===== src/rtl/univ_shift_reg_if.sv =====
// Signal bundle for univ_shift_reg: mode/data/serial inputs and register-side outputs.
// The parity port exists only when USR_PARITY_EN is defined.
interface univ_shift_reg_if #(
  parameter int WIDTH = 8,
  parameter int CNT_W = 4
);
  logic [2:0]       mode;
  logic [WIDTH-1:0] D;
  logic             sin_l;
  logic             sin_r;
  logic [WIDTH-1:0] Q;
  logic             sout_l;
  logic             sout_r;
  logic [CNT_W-1:0] cnt;
  logic             full;
  logic             done;
`ifdef USR_PARITY_EN
  logic             parity;

  modport master (
    output mode, D, sin_l, sin_r,
    input  Q, sout_l, sout_r, cnt, full, done, parity
  );
  modport slave (
    input  mode, D, sin_l, sin_r,
    output Q, sout_l, sout_r, cnt, full, done, parity
  );
`else
  modport master (
    output mode, D, sin_l, sin_r,
    input  Q, sout_l, sout_r, cnt, full, done
  );
  modport slave (
    input  mode, D, sin_l, sin_r,
    output Q, sout_l, sout_r, cnt, full, done
  );
`endif
endinterface


===== src/rtl/univ_shift_reg.sv =====
// Universal shift/rotate register with saturating shift counter, full flag and done pulse.
// Optional registered parity output when USR_PARITY_EN is defined.
module univ_shift_reg #(
  parameter int WIDTH = 8,
  parameter int CNT_W = 4
) (
  input  logic            clk,
  input  logic            clear,
  univ_shift_reg_if.slave bus
);

  if (WIDTH < 2 || (1 << CNT_W) <= WIDTH) begin : g_param_check
    $error("univ_shift_reg: need WIDTH >= 2 and 2**CNT_W > WIDTH");
  end

  typedef enum logic [2:0] {
    M_HOLD = 3'b000,
    M_LOAD = 3'b001,
    M_SHL  = 3'b010,
    M_SHR  = 3'b011,
    M_ROL  = 3'b100,
    M_ROR  = 3'b101,
    M_ASR  = 3'b110,
    M_SCLR = 3'b111
  } mode_e;

  localparam logic [CNT_W-1:0] CNT_MAX = CNT_W'(WIDTH);
  localparam logic [CNT_W-1:0] CNT_PRE = CNT_W'(WIDTH - 1);

  mode_e            mode;
  logic [WIDTH-1:0] q_r, q_next;
  logic [CNT_W-1:0] cnt_r, cnt_next;
  logic             full_r, done_r;
  logic             shift_op;

  assign mode = mode_e'(bus.mode);

  always_comb begin
    // NOTE: every combinational output gets a default first, so no path leaves it unassigned and no latch is inferred.
    q_next   = q_r;
    shift_op = 1'b0;
    case (mode)
      M_HOLD: q_next = q_r;
      M_LOAD: q_next = bus.D;
      M_SHL: begin
        q_next   = {q_r[WIDTH-2:0], bus.sin_l};
        shift_op = 1'b1;
      end
      M_SHR: begin
        q_next   = {bus.sin_r, q_r[WIDTH-1:1]};
        shift_op = 1'b1;
      end
      M_ROL: begin
        q_next   = {q_r[WIDTH-2:0], q_r[WIDTH-1]};
        shift_op = 1'b1;
      end
      M_ROR: begin
        q_next   = {q_r[0], q_r[WIDTH-1:1]};
        shift_op = 1'b1;
      end
      M_ASR: begin
        q_next   = {q_r[WIDTH-1], q_r[WIDTH-1:1]};
        shift_op = 1'b1;
      end
      M_SCLR: q_next = '0;
    endcase
  end

  // Counter clears on LOAD/SCLR, advances on shift-class modes and parks at WIDTH.
  always_comb begin
    cnt_next = cnt_r;
    if (mode == M_LOAD || mode == M_SCLR)
      cnt_next = '0;
    else if (shift_op && cnt_r != CNT_MAX)
      cnt_next = cnt_r + CNT_W'(1);
  end

  always_ff @(posedge clk or posedge clear) begin
    if (clear) begin
      q_r    <= '0;
      cnt_r  <= '0;
      full_r <= 1'b0;
      done_r <= 1'b0;
    end else begin
      // NOTE: state registers use non-blocking assignment so every flop samples pre-edge values.
      q_r    <= q_next;
      cnt_r  <= cnt_next;
      full_r <= (cnt_next == CNT_MAX);
      done_r <= shift_op && (cnt_r == CNT_PRE);
    end
  end

`ifdef USR_PARITY_EN
  logic parity_r;

  // Taken from q_next so parity lands in the same cycle as the Q it describes.
  always_ff @(posedge clk or posedge clear) begin
    if (clear) parity_r <= 1'b0;
    else       parity_r <= ^q_next;
  end

  assign bus.parity = parity_r;
`endif

  assign bus.Q      = q_r;
  assign bus.sout_l = q_r[WIDTH-1];
  assign bus.sout_r = q_r[0];
  assign bus.cnt    = cnt_r;
  assign bus.full   = full_r;
  assign bus.done   = done_r;

endmodule


===== src/flat_wrapper.sv =====
// flat-port wrapper written by rule: the top's interface ports become plain ports
module univ_shift_reg_flat 
#(
  parameter int WIDTH = 8,
  parameter int CNT_W = 4
)
  (clk, clear, bus_mode, bus_D, bus_sin_l, bus_sin_r, bus_Q, bus_sout_l, bus_sout_r, bus_cnt, bus_full, bus_done);
  univ_shift_reg_if #(.WIDTH(WIDTH), .CNT_W(CNT_W)) bus_i ();
  input  logic clk;
  input  logic clear;
  input wire logic [$bits(bus_i.mode)-1:0] bus_mode;
  input wire logic [$bits(bus_i.D)-1:0] bus_D;
  input wire logic [$bits(bus_i.sin_l)-1:0] bus_sin_l;
  input wire logic [$bits(bus_i.sin_r)-1:0] bus_sin_r;
  output wire logic [$bits(bus_i.Q)-1:0] bus_Q;
  output wire logic [$bits(bus_i.sout_l)-1:0] bus_sout_l;
  output wire logic [$bits(bus_i.sout_r)-1:0] bus_sout_r;
  output wire logic [$bits(bus_i.cnt)-1:0] bus_cnt;
  output wire logic [$bits(bus_i.full)-1:0] bus_full;
  output wire logic [$bits(bus_i.done)-1:0] bus_done;
  assign bus_i.mode = bus_mode;
  assign bus_i.D = bus_D;
  assign bus_i.sin_l = bus_sin_l;
  assign bus_i.sin_r = bus_sin_r;
  assign bus_Q = bus_i.Q;
  assign bus_sout_l = bus_i.sout_l;
  assign bus_sout_r = bus_i.sout_r;
  assign bus_cnt = bus_i.cnt;
  assign bus_full = bus_i.full;
  assign bus_done = bus_i.done;
  univ_shift_reg #(.WIDTH(WIDTH), .CNT_W(CNT_W)) u_core (.clk(clk), .clear(clear), .bus(bus_i));
endmodule

===== config.mk =====
export PLATFORM = ihp-sg13g2
export DESIGN_NAME = univ_shift_reg_flat
export DESIGN_NICKNAME = d
export VERILOG_FILES = /design/src/rtl/univ_shift_reg_if.sv /design/src/rtl/univ_shift_reg.sv /design/src/flat_wrapper.sv
export SDC_FILE = /design/constraint.sdc
export NUM_CORES = 1
export LEC_CHECK = 0
export BUFFER_PORTS_ARGS = -buffer_cell sg13g2_buf_4
export CORE_MARGIN = 30
export CORE_UTILIZATION = 40
export CTS_CLUSTER_DIAMETER = 120
export CTS_CLUSTER_SIZE = 7
export DETAILED_ROUTE_END_ITERATION = 12
export PLACE_DENSITY = 0.63
export SYNTH_ARGS = -nofsm -noshare
export SYNTH_HDL_FRONTEND = slang
export SYNTH_SLANG_ARGS = --single-unit
export TNS_END_PERCENT = 30

===== constraint.sdc =====
create_clock -name clk -period 1.9 [get_ports clk]
set_clock_uncertainty 0.15 [all_clocks]
set_input_delay 0 -clock clk [delete_from_list [all_inputs] [get_ports clk]]
set_output_delay 0 -clock clk [all_outputs]
set_load 0.03 [all_outputs]

===== ihp-sg13g2_excerpts/config.mk =====
# Some lines of ihp-sg13g2/config.mk
# A value set with ?= is a default, which the design's own settings replace.
export DONT_USE_CELLS += \
sg13g2_lgcp_1 \
sg13g2_sighold \
sg13g2_slgcp_1 \
sg13g2_dfrbp_2
export IO_PLACER_V ?= Metal2
export IO_PLACER_H ?= Metal3
export CORE_MARGIN ?= 17.5
export PLACE_DENSITY ?= 0.65
export MIN_ROUTING_LAYER    ?= Metal2
export MAX_ROUTING_LAYER    ?= Metal5

===== ihp-sg13g2_excerpts/tech.lef =====
# Some lines of ihp-sg13g2/lef/sg13g2_tech.lef
LAYER Metal2
  TYPE ROUTING ;
  DIRECTION VERTICAL ;
  PITCH 0.48 ;
  WIDTH 0.20 ;
END Metal2
LAYER Metal3
  TYPE ROUTING ;
  DIRECTION HORIZONTAL ;
  PITCH 0.42 ;
  WIDTH 0.20 ;
END Metal3
LAYER Metal4
  TYPE ROUTING ;
  DIRECTION VERTICAL ;
  PITCH 0.48 ;
  WIDTH 0.20 ;
END Metal4
LAYER Metal5
  TYPE ROUTING ;
  DIRECTION HORIZONTAL ;
  PITCH 0.42 ;
  WIDTH 0.20 ;
END Metal5
# Some lines of ihp-sg13g2/lef/sg13g2_stdcell.lef
SITE CoreSite
  CLASS CORE ;
  SIZE 0.48 BY 3.78 ;
END CoreSite

===== ihp-sg13g2_excerpts/setRC.tcl =====
# Some lines of ihp-sg13g2/setRC.tcl
# Resistance in kohm and capacitance in pF, per um of wire. Final timing uses extracted values instead.
set_layer_rc -layer Metal2 -resistance 2.53519E-03 -capacitance 1.69121E-04
set_layer_rc -layer Metal3 -resistance 1.54329E-03 -capacitance 1.82832E-04
set_layer_rc -layer Metal4 -resistance 6.31424E-04 -capacitance 1.66454E-04
set_layer_rc -layer Metal5 -resistance 6.84051E-04 -capacitance 8.57431E-05
set_wire_rc -signal -resistance 2.07259E-03 -capacitance 1.73072E-04
set_wire_rc -clock -resistance 2.48603E-03 -capacitance 1.44812E-04

===== ihp-sg13g2_excerpts/cells.lib =====
/* Parts of the Liberty data used for synthesis and timing (excerpt, values as in the source).
   Cells: for some kinds of gate, the type with the most instances after synthesis of the first run.
   It also covers part of the worst setup path after layout of the first run. Some of that path's
   arcs have their delay table, with only the index points near the path's slews and loads. Where
   several tables fit an arc's edges, the slowest sets its delay; tables that set no delay on this
   path are left out. The other tables are samples, cut to their first index points. Other cells,
   attributes and tables are omitted. */
/* ihp-sg13g2/lib/sg13g2_stdcell_typ_1p20V_25C.lib */
library (sg13g2_stdcell_typ_1p20V_25C) {
  delay_model : table_lookup;
  capacitive_load_unit (1,pf);
  leakage_power_unit : "1pW";
  time_unit : "1ns";
  voltage_unit : "1V";
  nom_temperature : 25;
  nom_voltage : 1.2;
  operating_conditions (sg13g2_stdcell_typ_1p20V_25C) {
    process : 1;
    temperature : 25;
    voltage : 1.2;
  }
  lu_table_template (TIMING_DELAY_7x7ds1) {
    variable_1 : input_net_transition;
    variable_2 : total_output_net_capacitance;
  }
  power_lut_template (passive_POWER_7x1ds1) {
    variable_1 : input_transition_time;
  }
  cell (sg13g2_a21oi_1) {
    area : 9.072;
    cell_leakage_power : 114.477;
    pin (Y) {
      direction : "output";
      function : "!((A1*A2)+B1)";
      max_capacitance : 0.3;
    }
    pin (A1) {
      direction : "input";
      capacitance : 0.00301392;
      rise_capacitance : 0.00298592;
      fall_capacitance : 0.00304192;
    }
    pin (A2) {
      direction : "input";
      capacitance : 0.00304949;
      rise_capacitance : 0.00309582;
      fall_capacitance : 0.00300316;
    }
    pin (B1) {
      direction : "input";
      capacitance : 0.00287829;
      rise_capacitance : 0.0029488;
      fall_capacitance : 0.00280779;
    }
  }
  cell (sg13g2_a221oi_1) {
    area : 14.5152;
    pin (Y) {
      direction : "output";
      function : "!((A1*A2)+(B1*B2)+C1)";
      max_capacitance : 0.3;
      timing () {
        related_pin : "B1";
        timing_sense : negative_unate;
        timing_type : combinational;
        when : "(A1 * !A2 * B2 * !C1)";
        cell_rise (TIMING_DELAY_7x7ds1) {
          index_1 ("0.0186, 0.0966");
          index_2 ("0.001, 0.0234");
          values ( \
            "0.0954356, 0.296232", \
            "0.122105, 0.32595" \
          );
        }
      }
    }
    pin (A1) {
      direction : "input";
      capacitance : 0.00296655;
      rise_capacitance : 0.00294125;
      fall_capacitance : 0.00299185;
    }
    pin (A2) {
      direction : "input";
      capacitance : 0.00300247;
      rise_capacitance : 0.00305076;
      fall_capacitance : 0.00295419;
    }
    pin (B1) {
      direction : "input";
      capacitance : 0.00292453;
      rise_capacitance : 0.00291621;
      fall_capacitance : 0.00293285;
    }
    pin (B2) {
      direction : "input";
      capacitance : 0.00302059;
      rise_capacitance : 0.00308525;
      fall_capacitance : 0.00295594;
    }
    pin (C1) {
      direction : "input";
      capacitance : 0.0028559;
      rise_capacitance : 0.00293337;
      fall_capacitance : 0.00277843;
    }
  }
  cell (sg13g2_a22oi_1) {
    area : 10.8486;
    pin (Y) {
      direction : "output";
      function : "!((A1*A2)+(B1*B2))";
      max_capacitance : 0.3;
      timing () {
        related_pin : "B1";
        timing_sense : negative_unate;
        timing_type : combinational;
        when : "(A1 * !A2)";
        cell_fall (TIMING_DELAY_7x7ds1) {
          index_1 ("0.174, 0.3294, 0.6408");
          index_2 ("0.001, 0.0234");
          values ( \
            "0.0807496, 0.201356", \
            "0.101953, 0.253105", \
            "0.129183, 0.333669" \
          );
        }
      }
    }
    pin (A1) {
      direction : "input";
      capacitance : 0.00310361;
      rise_capacitance : 0.00308057;
      fall_capacitance : 0.00312665;
    }
    pin (A2) {
      direction : "input";
      capacitance : 0.00309569;
      rise_capacitance : 0.00314706;
      fall_capacitance : 0.00304433;
    }
    pin (B1) {
      direction : "input";
      capacitance : 0.00303787;
      rise_capacitance : 0.00317505;
      fall_capacitance : 0.0029007;
    }
    pin (B2) {
      direction : "input";
      capacitance : 0.00301539;
      rise_capacitance : 0.00307879;
      fall_capacitance : 0.002952;
    }
  }
  cell (sg13g2_buf_1) {
    area : 7.2576;
    pin (X) {
      direction : "output";
      function : "A";
      max_capacitance : 0.3;
      timing () {
        related_pin : "A";
        timing_sense : positive_unate;
        timing_type : combinational;
        cell_rise (TIMING_DELAY_7x7ds1) {
          index_1 ("0.0186, 0.0966");
          index_2 ("0.001, 0.0234, 0.039");
          values ( \
            "0.0497009, 0.115315, 0.158891", \
            "0.0829743, 0.149228, 0.192875" \
          );
        }
      }
    }
    pin (A) {
      direction : "input";
      capacitance : 0.00226339;
      rise_capacitance : 0.00229273;
      fall_capacitance : 0.00223405;
    }
  }
  cell (sg13g2_buf_4) {
    area : 14.5152;
    pin (X) {
      direction : "output";
      function : "A";
      max_capacitance : 1.2;
      timing () {
        related_pin : "A";
        timing_sense : positive_unate;
        timing_type : combinational;
        cell_rise (TIMING_DELAY_7x7ds1) {
          index_1 ("0.0186, 0.0966");
          index_2 ("0.001, 0.0936, 0.156");
          values ( \
            "0.0708627, 0.146472, 0.190494", \
            "0.112562, 0.189354, 0.233147" \
          );
        }
      }
    }
    pin (A) {
      direction : "input";
      capacitance : 0.00370215;
      rise_capacitance : 0.0038592;
      fall_capacitance : 0.00354511;
    }
  }
  cell (sg13g2_dfrbpq_1) {
    area : 48.9888;
    cell_leakage_power : 510.516;
    pin (Q) {
      direction : "output";
      function : "IQ";
      max_capacitance : 0.3;
    }
    pin (CLK) {
      direction : "input";
      capacitance : 0.00276968;
      rise_capacitance : 0.00296935;
      fall_capacitance : 0.00253673;
      internal_power () {
        rise_power (passive_POWER_7x1ds1) {
          index_1 ("0.0186, 0.0966");
          values ( \
            "0.0110468, 0.0106605" \
          );
        }
      }
    }
    pin (D) {
      direction : "input";
      capacitance : 0.00141962;
      rise_capacitance : 0.00140953;
      fall_capacitance : 0.00142972;
    }
    pin (RESET_B) {
      direction : "input";
      capacitance : 0.00508666;
      rise_capacitance : 0.00509659;
      fall_capacitance : 0.00507838;
    }
    ff (IQ,IQN) {
      clear : "RESET_B'";
      clocked_on : "CLK";
      next_state : "D";
    }
  }
  cell (sg13g2_dlygate4sd3_1) {
    area : 16.3296;
    pin (X) {
      direction : "output";
      function : "A";
      max_capacitance : 0.3;
      timing () {
        related_pin : "A";
        timing_sense : positive_unate;
        timing_type : combinational;
        cell_rise (TIMING_DELAY_7x7ds1) {
          index_1 ("0.0186, 0.0966, 0.174");
          index_2 ("0.001, 0.0234, 0.039");
          values ( \
            "0.345051, 0.422955, 0.467798", \
            "0.385669, 0.463611, 0.508373", \
            "0.415674, 0.493533, 0.53849" \
          );
        }
      }
    }
    pin (A) {
      direction : "input";
      capacitance : 0.00150175;
      rise_capacitance : 0.00148316;
      fall_capacitance : 0.00152035;
    }
  }
  cell (sg13g2_inv_1) {
    area : 5.4432;
    cell_leakage_power : 63.0032;
    pin (Y) {
      direction : "output";
      function : "!(A)";
      max_capacitance : 0.3;
    }
    pin (A) {
      direction : "input";
      capacitance : 0.00286745;
      rise_capacitance : 0.0029192;
      fall_capacitance : 0.00281571;
    }
  }
  cell (sg13g2_o21ai_1) {
    area : 9.072;
    cell_leakage_power : 126.64;
    pin (Y) {
      direction : "output";
      function : "!((A1+A2)*B1)";
      max_capacitance : 0.3;
    }
    pin (A1) {
      direction : "input";
      capacitance : 0.00337155;
      rise_capacitance : 0.00346418;
      fall_capacitance : 0.00327892;
    }
    pin (A2) {
      direction : "input";
      capacitance : 0.0033406;
      rise_capacitance : 0.00352754;
      fall_capacitance : 0.00315366;
    }
    pin (B1) {
      direction : "input";
      capacitance : 0.00320963;
      rise_capacitance : 0.00329962;
      fall_capacitance : 0.00311964;
    }
  }
  cell (sg13g2_xor2_1) {
    area : 14.5152;
    pin (X) {
      direction : "output";
      function : "(A^B)";
      max_capacitance : 0.3;
      timing () {
        related_pin : "A";
        timing_sense : positive_unate;
        timing_type : combinational;
        when : "!B";
        cell_rise (TIMING_DELAY_7x7ds1) {
          index_1 ("0.0966, 0.174");
          index_2 ("0.0234, 0.039");
          values ( \
            "0.241829, 0.332504", \
            "0.266107, 0.356604" \
          );
        }
      }
    }
    pin (A) {
      direction : "input";
      capacitance : 0.00574527;
      rise_capacitance : 0.00581365;
      fall_capacitance : 0.00567688;
    }
    pin (B) {
      direction : "input";
      capacitance : 0.00513561;
      rise_capacitance : 0.00521677;
      fall_capacitance : 0.00505445;
    }
  }
}

Word-level counts from Yosys, hierarchy flattened
Index checks and enable logic that the tools add are counted.
- bits in registers: 14
- input port bits: 15
- output and inout bits: 16
- word-level logic and storage cells: 28
- add/sub/neg operators: 1
- equal/unequal tests: 10
- mux-type cells: 4
- bitwise logic cells: 2
- reductions and logical operators: 6
- operators with widths (operator ; count):
    $pmux 8 s7 ; 1
    $eq 3x3->1 const B ; 4
    $mux 4 ; 2
    $eq 3x2->1 const B ; 2
    $reduce_or 5->1 ; 1
    $add 4x1->4 const B ; 1
    $eq 4x3->1 const B ; 1
    $eq 4x4->1 const B ; 1
    $ne 4x4->1 const B ; 1
    $eq 3x1->1 const B ; 1
    $logic_not 3->1 ; 1
    $logic_and 1x1->1 ; 2
    $not 1->1 ; 2
    $reduce_and 2->1 ; 1
    $logic_or 1x1->1 ; 1
    $mux 1 ; 1

Longest topological paths before layout
Gate-level depths: netlist of the first run.
- depth after elaboration: 7
- depth in mapped cells: 6
- gate-level depth less buffers: 4

Worst setup path before layout of the first run
OpenSTA, ideal clock, no wires.
- path kind: reg2reg
- start: register u_core.q_r[7] (netlist: u_core.bus.Q[7])
- end: register u_core.q_r[0] (netlist: u_core.bus.Q[0])
- setup time: 138 ps
- arrival time: 682 ps
- required time: 1612 ps
- setup slack: 930 ps
- stages on the path, launching flop included: 5
- path buffers: 0
- period minus slack after synthesis: 970 ps
- cell sequence: dfrbpq_1 > nand2b_1 > a22oi_1 > a21o_1 > a221oi_1
- cells in the longest elaborated chain, start to end: 1
- ends and longest elaborated chain (item ; RTL line ; text):
    start: declaration ; univ_shift_reg.sv:31 ; logic [WIDTH-1:0] q_r, q_next;
    start signal: assignment ; univ_shift_reg.sv:86 ; q_r <= q_next;
    $pmux 8 s7 ; univ_shift_reg.sv:42 ; case (mode)
No other way between the ends.
A chain may end at the register's enable or synchronous reset.

Final worst setup path of the first run
- start: input port bus_mode[1]
- end: register u_core.q_r[6] (netlist: u_core.bus.Q[6])
- cells in the longest elaborated chain, start to end: 2
- elaborated cells on any way between the ends: 9
- those cells by class: eq/ne: 7; mux: 1; reduce/logical: 1
- ends and longest elaborated chain (item ; RTL line ; text):
    start: declaration ; flat_wrapper.sv:11 ; input wire logic [$bits(bus_i.mode)-1:0] bus_mode;
    $eq 3x1->1, or another cell as far along ; univ_shift_reg.sv:42 ;
    $pmux 8 s7 ; univ_shift_reg.sv:42 ;
Several ways; a longest one is shown, not always the timed one.

The excerpt's cells in the synthesized netlist of the first run
- instances and area (cell ; count ; area of all instances (sq um)):
    dfrbpq_1 ; 14 ; 685.8
    inv_1 ; 13 ; 70.8
    o21ai_1 ; 12 ; 108.9
    a21oi_1 ; 10 ; 90.7
    a22oi_1 ; 9 ; 97.6
    a221oi_1 ; 5 ; 72.6
    buf_1 ; 5 ; 36.3
    xor2_1 ; 1 ; 14.5
    other types (19) ; 48 ; 511.7
    all cells ; 117 ; 1688.9

Worst setup path after layout of the first run, arc by arc
With extracted wires. A load is pins plus wire; the timer also models wire resistance, so a delay can differ from the table's value at that load.
- path kind: in2reg
- input arrival: 0.0000 ns
- arcs (cell ; arc ; transitions ; wire delay to the input (ns) ; slew at the input (ns) ; output load (pF) ; cell delay (ns)):
    dlygate4sd3_1 ; A to X ; rise to rise ; 0.0001 ; 0.0002 ; 0.0084 ; 0.3611
    buf_4 ; A to X ; rise to rise ; 0.0002 ; 0.0536 ; 0.0234 ; 0.1079
    buf_1 ; A to X ; rise to rise ; 0.0003 ; 0.0402 ; 0.0379 ; 0.1646
    xor2_1 ; A to X ; rise to rise ; 0.0006 ; 0.1596 ; 0.0323 ; 0.3130
    a22oi_1 ; B1 to Y ; rise to fall ; 0.0003 ; 0.2889 ; 0.0042 ; 0.1166
    a221oi_1 ; B1 to Y ; fall to rise ; 0.0000 ; 0.0860 ; 0.0055 ; 0.1592
    dlygate4sd3_1 ; A to X ; rise to rise ; 0.0001 ; 0.1354 ; 0.0042 ; 0.4120
- arrival time: 1.6361 ns
- required time: 1.8160 ns
- setup slack: 0.1799 ns

==> results of run 1 <==
[final cells by class]
| cell class | instances | area [um^2] |
|---|---|---|
| Sequential cell | 14 | 686 |
| Timing Repair Buffer | 46 | 624 |
| Clock buffer | 3 | 27.2 |
| Multi-Input combinational cell | 82 | 840 |
| Inverter | 13 | 70.8 |
| Fill cell | 239 | 1890 |
[power by group through the flow]
stage | combinational (mW) | clock, mW | sequential [mW]
after CTS | 0.317 | 0.0962 | 0.519
final | 0.314 | 0.0917 | 0.519
after detailed placement | 0.301 | 0 | 0.528
after global placement | 0.300 | 0 | 0.527
after floorplan | 0.124 | 0 | 0.572
after global routing | 0.339 | 0.105 | 0.527
[worst max-delay path, stage by stage]
cell	delay, ns
dlygate4sd3_1	0.36
buf_4	0.11
buf_1	0.16
xor2_1	0.31
a22oi_1	0.12
a221oi_1	0.16
dlygate4sd3_1	0.41
[flip-flops by register name (all words and copies together), names as in the netlist]
| register | cells |
|---|---|
| u_core.bus.Q | 8 |
| u_core.bus.cnt | 4 |
| u_core.bus.done | 1 |
| u_core.bus.full | 1 |
[logic make-up (layout without fill, tap and decap cells)]
logic type	count (synthesis)	after routing	share of synthesized area, %
AOI/OAI and AO/OA	37	37	22.6
DFF	14	14	40.6
and+or+nand+nor	40	40	22.1
buffers and inverters	21	62	9.67
muxes	3	3	3.22
xor gates and xnor gates	2	2	1.72
[worst paths after layout]
path                                endpoint              start  depth (start not counted)
max                          u_core.bus.Q[6]        bus_mode[1]                          7
min                          u_core.bus.done              clear                          2
max reg2reg                  u_core.bus.Q[6]    u_core.bus.Q[7]                          4
min reg2reg                u_core.bus.cnt[1]  u_core.bus.cnt[1]                          2
max in group asynchronous  u_core.bus.cnt[3]              clear                          3
min in group clk             u_core.bus.Q[5]           bus_D[5]                          4
[through the flow]
step	hold WS [ns]	power (mW)	cell area [um^2]	instances	worst slack (ns)
CTS	0.00407	0.933	2250	158	0.242
global route	0.00873	0.971	2250	158	0.128
global placement	0.0268	0.827	2090	147	0.787
finish	0.00404	0.924	2250	158	0.180
detailed placement	0.0384	0.829	2090	147	0.762
floorplan	0.00337	0.695	1690	117	0.930
[routing by layer]
| metal | track usage (%) | wire length [um] | vias up | part of all wire (%) |
|---|---|---|---|---|
| Metal1 | - | - | 502 | - |
| Metal2 | 10.3 | 2400 | 454 | 57 |
| Metal3 | 5.49 | 1760 | 14 | 42 |
| Metal4 | 0 | 31 | 0 | 0.74 |
| Metal5 | 0 | 0 | - | 0 |
[Yosys cell counts]
library cell / number
dfrbpq_1: 14
inv_1: 13
o21ai_1: 12
a21oi_1: 10
a22oi_1: 9
nor2_1: 8
nand2b_1: 6
a221oi_1: 5
buf_1: 5
and3_1: 4
nand2_1: 4
mux2_1: 3
nor2b_1: 3
nor3_1: 3
and2_1: 2
buf_8: 2
nand3b_1: 2
nor2_2: 2
or2_1: 2
a21o_1: 1
buf_2: 1
nand2_2: 1
nand3_1: 1
nand4_1: 1
or3_1: 1
xnor2_1: 1
xor2_1: 1
==> impl_metrics.csv, run 1 <==
group,metric,value,unit
placement,portBuffers,30,
power_and_ir_drop,power.share.sequential,56.1,%
synth,synth_area_leader_cell,"dfrbpq_1",
power_and_ir_drop,intPower,0.656,mW
timing,hold_viol_final,0,
route,drt_iter0_drc,62,
clock_network,cts.hold.buffers_added,8,
synth,synth_top_area_share,40.6,%
floorplan,die_y,125,um
grt,first_global_vias,971,
power_and_ir_drop,switching_share,29.1,%
clock_network,cts_root_buffer,"buf_2",
setup_path,worstPathMaxFanout,7,
setup_path,path_class,"in -> reg",
timing,worstMarginPinSlew,0.289,ns
finish,final_common_cell,"buf_4",
timing,tns,0,ns
grt,grt_pass1_wl,6630,um
floorplan,taps,0,
setup_path,arrival,1.64,ns
clock_network,cts_setup_buffers,0,
clock_network,cts_resized,0,
timing,drv_fanout,0,
floorplan,core_area,4130,um^2
synth,synth_nets,132,
clock_network,worstSkewPairLatency,0.18,ns
floorplan,row_count,17,
clock_network,cts_buffers,3,
route,first_pass_iters,4,
timing,setup_viol,0,
synth,synth-seq-area-share,40.6,%
setup_path,critPathCaptureType,"flip-flop",
clock_network,htreeDepth,1,
power_and_ir_drop,power_frac_comb,33.9,%
finish,finish.utilization,54.4,%
setup_path,reg2reg_slack,0.64,ns
placement,place_hpwl,3340,um
timing,relSlewSlack,88.5,%
timing,finalCriticalPeriod,1.72,ns
timing,grt_setup_unrepaired,"no",
finish,nNetsFinal,175,
route,post-route-drc-count,0,
route,wire_per_inst,26.5,um
finish,drive_above_1_share,22.8,%
power_and_ir_drop,vdd_drop_max,1390,uV
finish,diodes,0,
grt,track_usage,3.81,%
placement,gp_congestion,0.508,
route,drt-total-wl,4190,um
clock_network,cts_max_path_buffers,2,
floorplan,io_pins,31,
synth,synth.ff_latch_count,14,
clock_network,tritoncts,"done",
clock_network,clock-sinks,14,
synth,synth.distinct_cells,27,
synth,synth_cells,117,
timing,period_share,90.5,%
power_and_ir_drop,p_leak,133,nW
finish,final_cell_mix,"buf_4 (30), dfrbpq_1 (14), inv_1 (13), o21ai_1 (12), a21oi_1 (10)",
synth,ys.warnings.count,1,
floorplan,dieArea,15600,um^2
synth,synth.avg_cell_area,14.4,um^2
route,viasPerCell,6.14,
power_and_ir_drop,p_per_area,411,nW/um^2
finish,syn_to_final_growth,33.1,%
power_and_ir_drop,clkPwrFrac,9.9,%
job,maxCapViolations,0,
grt,grt_max_degree,9,
setup_path,required,1.82,ns
min_path,hold_class,"in -> async",
setup_path,startpoint_type,"input pin",
power_and_ir_drop,p_sw,0.269,mW
floorplan,start_util,40.9,%
route,drtAntennaViolNets,0,
route,vias,970,
grt,antenna_found_initial,0,
timing,fmax,581,MHz
synth,syn_area,1690,um^2
floorplan,die_w,125,um
clock_network,path_clk_slew,0.08,ns
grt,overflow,0,
status,status,"complete, no violations",
timing,slew_viol_final,0,
synth,synthTopCellsByArea,"dfrbpq_1 (41%), o21ai_1 (6.4%), a22oi_1 (5.8%)",
(Power assumes the default switching activity.)
==> run 2, diff against run 1 <==
Settings changed: CORE_MARGIN 30 to 20.
==> impl_metrics.csv, run 2 (synthesis gave the netlist of run 1 again) <==
group,metric,value,unit
setup_path,crit_path_frequent_cell,"dlygate4sd3_1",
floorplan,taps,0,
grt,grt_pass1_wl,6340,um
finish,nNetsFinal,178,
timing,setup_viol,0,
timing,slew_viol_final,0,
floorplan,die_y,105,um
clock_network,path_clk_slew,0.08,ns
placement,place_hpwl,3020,um
timing,fmax,591,MHz
setup_path,worstPathCellList,"dlygate4sd3_1, buf_4, buf_1, xor2_1, a22oi_1, a221oi_1, dlygate4sd3_1",
clock_network,cts_buffers,3,
route,first_pass_iters,4,
floorplan,start_util,43.1,%
route,vias,961,
setup_path,worstPathMaxFanout,8,
placement,gp_congestion,0.509,
timing,worstMarginPinSlew,0.297,ns
setup_path,startpoint_type,"input pin",
finish,multi_input_area,840,um^2
grt,first_global_vias,990,
min_path,hold_class,"in -> reg",
floorplan,dieArea,11000,um^2
setup_path,arrival,1.61,ns
grt,track_usage,5.18,%
timing,period_share,89.0,%
status,status,"complete, no violations",
timing,tns,0,ns
finish,diodes,0,
clock_network,cts_max_path_buffers,2,
route,wire_per_inst,23.6,um
floorplan,io_pins,31,
route,drt_iter0_drc,56,
finish,syn_to_final_growth,35.4,%
clock_network,worstSkewPairLatency,0.18,ns
finish,finalInstanceArea,2290,um^2
clock_network,cts_resized,0,
grt,overflow,0,
route,drt-total-wl,3810,um
timing,hold_viol_final,0,
finish,seq_area,686,um^2
power_and_ir_drop,vdd_drop_max,3330,uV
floorplan,row_count,16,
clock_network,tritoncts,"done",
grt,antenna_found_initial,0,
route,post-route-drc-count,0,
route,drtAntennaViolNets,0,
power_and_ir_drop,p_leak,117,nW
setup_path,max_stage_delay,0.40,ns
placement,portBuffers,30,
clock_network,clock-sinks,14,
floorplan,die_w,105,um
timing,grt_setup_unrepaired,"no",
setup_path,cp_slowest_cell,"dlygate4sd3_1",
timing,relSlewSlack,88.2,%
finish,fill_cells,225,
placement,place_area,2100,um^2
route,viasPerCell,5.97,
timing,drv_fanout,0,
setup_path,required,1.82,ns
clock_network,cts_setup_buffers,0,
grt,grt_max_degree,9,
job,maxCapViolations,0,
timing,finalCriticalPeriod,1.69,ns
finish,final_common_cell,"buf_4",
clock_network,htreeDepth,1,
clock_network,cts_root_buffer,"buf_2",
setup_path,critPathCaptureType,"flip-flop",
finish,largest_reg_flops,8,
power_and_ir_drop,p_per_area,404,nW/um^2
finish,drive_above_1_share,22.4,%
setup_path,path_class,"in -> reg",
finish,final_cell_mix,"buf_4 (30), dfrbpq_1 (14), inv_1 (13), o21ai_1 (12)",
floorplan,core_area,3920,um^2
[run 2: cell count changes in the layout (fill, tap and decap cells not counted), sizes merged]
cell / change
dlygate4sd3: +2
buf: +1
[run 2: timing repair]
action	4_1_cts	5_1_grt
endpoints found under the setup margin	0	0
endpoints found under the hold margin	8	0
hold buffers	10	0
[run 2: power breakdown]
group	internal, mW	total (mW)	switching (mW)
clock network	0.0320	0.0915	0.0595
registers	0.473	0.520	0.0462
logic	0.155	0.314	0.159
total	0.661	0.925	0.264
[run 2: stage by stage]
step / utilization [%] / setup slack [ns] / instances / hold WS [ns] / power (mW)
floorplan: - / 0.930 / 117 / 0.00337 / 0.695
global route: 58.4 / 0.130 / 161 / 0.0171 / 0.974
detailed placement: 53.5 / 0.749 / 148 / 0.0480 / 0.824
finish: 58.4 / 0.209 / 161 / 0.0196 / 0.925
global placement: 53.5 / 0.799 / 148 / 0.0383 / 0.822
CTS: 58.4 / 0.249 / 161 / 0.0121 / 0.932
[run 2: layout make-up]
class | count | share of cell area [%]
Multi-Input combinational cell | 82 | 36.7
Sequential cell | 14 | 30.0
Timing Repair Buffer | 49 | 29.0
Inverter | 13 | 3.09
Clock buffer | 3 | 1.19
[run 2: metal layers]
metal	global-route usage, %	part of all wire, %	wire length [um]
Metal2	13.3	52	1960
Metal3	7.90	44	1690
Metal4	0.270	4.0	153
Metal5	0	0	0
[run 2: worst paths after layout]
path                                         from           endpoint  slack, ns  cells past startpoint
worst max-delay path                  bus_mode[1]    u_core.bus.Q[6]       0.21                      7
worst min-delay path                     bus_D[5]    u_core.bus.Q[5]       0.02                      4
worst max register to register    u_core.bus.Q[7]    u_core.bus.Q[6]       0.64                      4
worst min register to register  u_core.bus.cnt[1]  u_core.bus.cnt[1]       0.21                      2
max in group asynchronous                   clear    u_core.bus.done       1.27                      3
min in group asynchronous                   clear    u_core.bus.Q[3]       0.03                      2
[run 2: worst max-delay path, delay by kind of cell]
family | cells | cell delay, ns
AO/OA/AOI/OAI | 2 | 0.27
buffers and inverters | 4 | 1.03
XOR/XNOR | 1 | 0.32
==> run 3, diff against run 2 <==
Settings changed: BUFFER_PORTS_ARGS -buffer_cell sg13g2_buf_4 to -buffer_cell sg13g2_buf_2.
==> impl_metrics.csv, run 3 (synthesis gave the netlist of run 1 again) <==
group,metric,value,unit
status,status,"complete, no violations",
route,route.metal4.wl,76,um
setup_path,critPathTopFamily,"buffers and inverters",
timing,period_share,88.1,%
floorplan,start_util,43.1,%
power_and_ir_drop,power.total,0.886,mW
finish,syn_to_final_growth,24.4,%
route,post-route-drc-count,0,
setup_path,startpoint_type,"input pin",
timing,relSlewSlack,87.4,%
floorplan,io_pins,31,
floorplan,die_y,105,um
finish,nNetsFinal,176,
route,viasPerCell,6.03,
power_and_ir_drop,p_leak,121,nW
route,drt-total-wl,3860,um
timing,setup_viol,0,
setup_path,cp_slowest_cell,"dlygate4sd3_1",
finish,final_common_cell,"buf_2",
setup_path,timing.rr.start,"u_core.bus.Q[7]",
floorplan,core_area,3920,um^2
setup_path,rr_worst_depth,4,
route,first_pass_iters,4,
timing,hold_viol_final,0,
clock_network,htreeDepth,1,
clock_network,tritoncts,"done",
min_path,hold_class,"in -> reg",
job,maxCapViolations,0,
grt,track_usage,5.12,%
finish,final_cell_mix,"buf_2 (33), dfrbpq_1 (14), inv_1 (13), o21ai_1 (12), a21oi_1 (10)",
clock_network,cts_setup_buffers,0,
setup_path,critPathCaptureType,"flip-flop",
route,drt-metal2-wl,2080,um
clock_network,path_clk_slew,0.09,ns
clock_network,clock-sinks,14,
timing,finalCriticalPeriod,1.67,ns
clock_network,cts_buffers,3,
clock_network,cts_max_path_buffers,2,
route,drtAntennaViolNets,0,
route,vias,959,
power_and_ir_drop,vdd_drop_max,2970,uV
setup_path,arrival,1.59,ns
timing,fmax,597,MHz
grt,grt_pass1_wl,6070,um
setup_path,required,1.82,ns
floorplan,taps,0,
finish,diodes,0,
finish,drive_above_1_share,22.6,%
route,metal3WireLength,1700,um
finish,largest_reg_flops,8,
clock_network,cts.hold.buffers_added,9,
min_path,min_path_cells,4,
timing,slew_viol_final,0,
route,drt_iter0_drc,76,
placement,gp_congestion,0.496,
placement,place_hpwl,3050,um
min_path,min_from,"bus_D[5]",
grt,antenna_found_initial,0,
timing,drv_fanout,0,
setup_path,path_class,"in -> reg",
placement,portBuffers,30,
clock_network,cts_resized,0,
timing,worstMarginPinSlew,0.316,ns
setup_path,worstPathMaxFanout,8,
route,wire_per_inst,24.3,um
setup_path,startpoint,"bus_mode[1]",
setup_path,crit_cells,9,
setup_path,worstPathCellList,"dlygate4sd3_1, buf_2, buf_1, buf_1, inv_1, nor2_1, a22oi_1, a21oi_1, dlygate4sd3_1",
power_and_ir_drop,p_per_area,422,nW/um^2
clock_network,worstSkewPairLatency,0.18,ns
timing,tns,0,ns
setup_path,max_stage_delay,0.37,ns
floorplan,row_count,16,
grt,overflow,0,
floorplan,dieArea,11000,um^2
grt,grt_max_degree,9,
timing,grt_setup_unrepaired,"no",
setup_path,cp_num_buf_inv,6,
grt,first_global_vias,959,
floorplan,die_w,105,um
clock_network,cts_root_buffer,"buf_2",
run 3: cell count changes in the layout (fill, tap and decap cells not counted), sizes merged:
| cell | previous run | this run |
|---|---|---|
| dlygate4sd3 | 10 | 9 |
| buf | 42 | 41 |
run 3: area by class of cell:
type / instances / area [um^2]
clock buffer: 3 / 27.2
timing repair buffer: 47 / 477
multi-input combinational: 82 / 840
inverter: 13 / 70.8
sequential: 14 / 686
fill: 246 / 1820
run 3: worst min-delay path, delay by kind of cell:
kind | cells | cell delay (ns)
AOI/OAI and AO/OA | 2 | 0.14
buffers and inverters | 1 | 0.06
muxes | 1 | 0.11
run 3: worst paths after layout:
| check | endpoint | slack [ns] |
|---|---|---|
| worst max-delay path | u_core.bus.Q[4] | 0.23 |
| max in group asynchronous | u_core.bus.cnt[0] | 1.27 |
| worst max register to register | u_core.bus.Q[6] | 0.65 |
| min in group asynchronous | u_core.bus.Q[1] | 0.06 |
| worst min-delay path | u_core.bus.Q[5] | 0.01 |
| worst min register to register | u_core.bus.cnt[1] | 0.20 |
run 3: per-layer routing:
metal	part of all wire, %	vias to the layer above	GRT usage, %
Metal3	44	22	7.64
Metal2	54	432	13.6
Metal5	0	-	0
Metal1	-	505	-
Metal4	2.0	0	0
run 3: power breakdown:
group / total (mW) / switching [mW] / internal [mW]
Sequential: 0.514 / 0.0409 / 0.473
Combinational: 0.278 / 0.161 / 0.117
Clock: 0.0940 / 0.0619 / 0.0320
run 3: stage by stage:
| step | cells | worst slack, ns | hold slack (ns) | instance area (um^2) | util [%] |
|---|---|---|---|---|---|
| CTS | 159 | 0.256 | 0.00537 | 2100 | 53.6 |
| detailed placement | 147 | 0.713 | 0.0261 | 1930 | 49.2 |
| global route | 159 | 0.0982 | 0.0147 | 2100 | 53.6 |
| floorplan | 117 | 0.930 | 0.00337 | 1690 | - |
| finish | 159 | 0.226 | 0.00958 | 2100 | 53.6 |
| global placement | 147 | 0.758 | 0.0348 | 1930 | 49.2 |
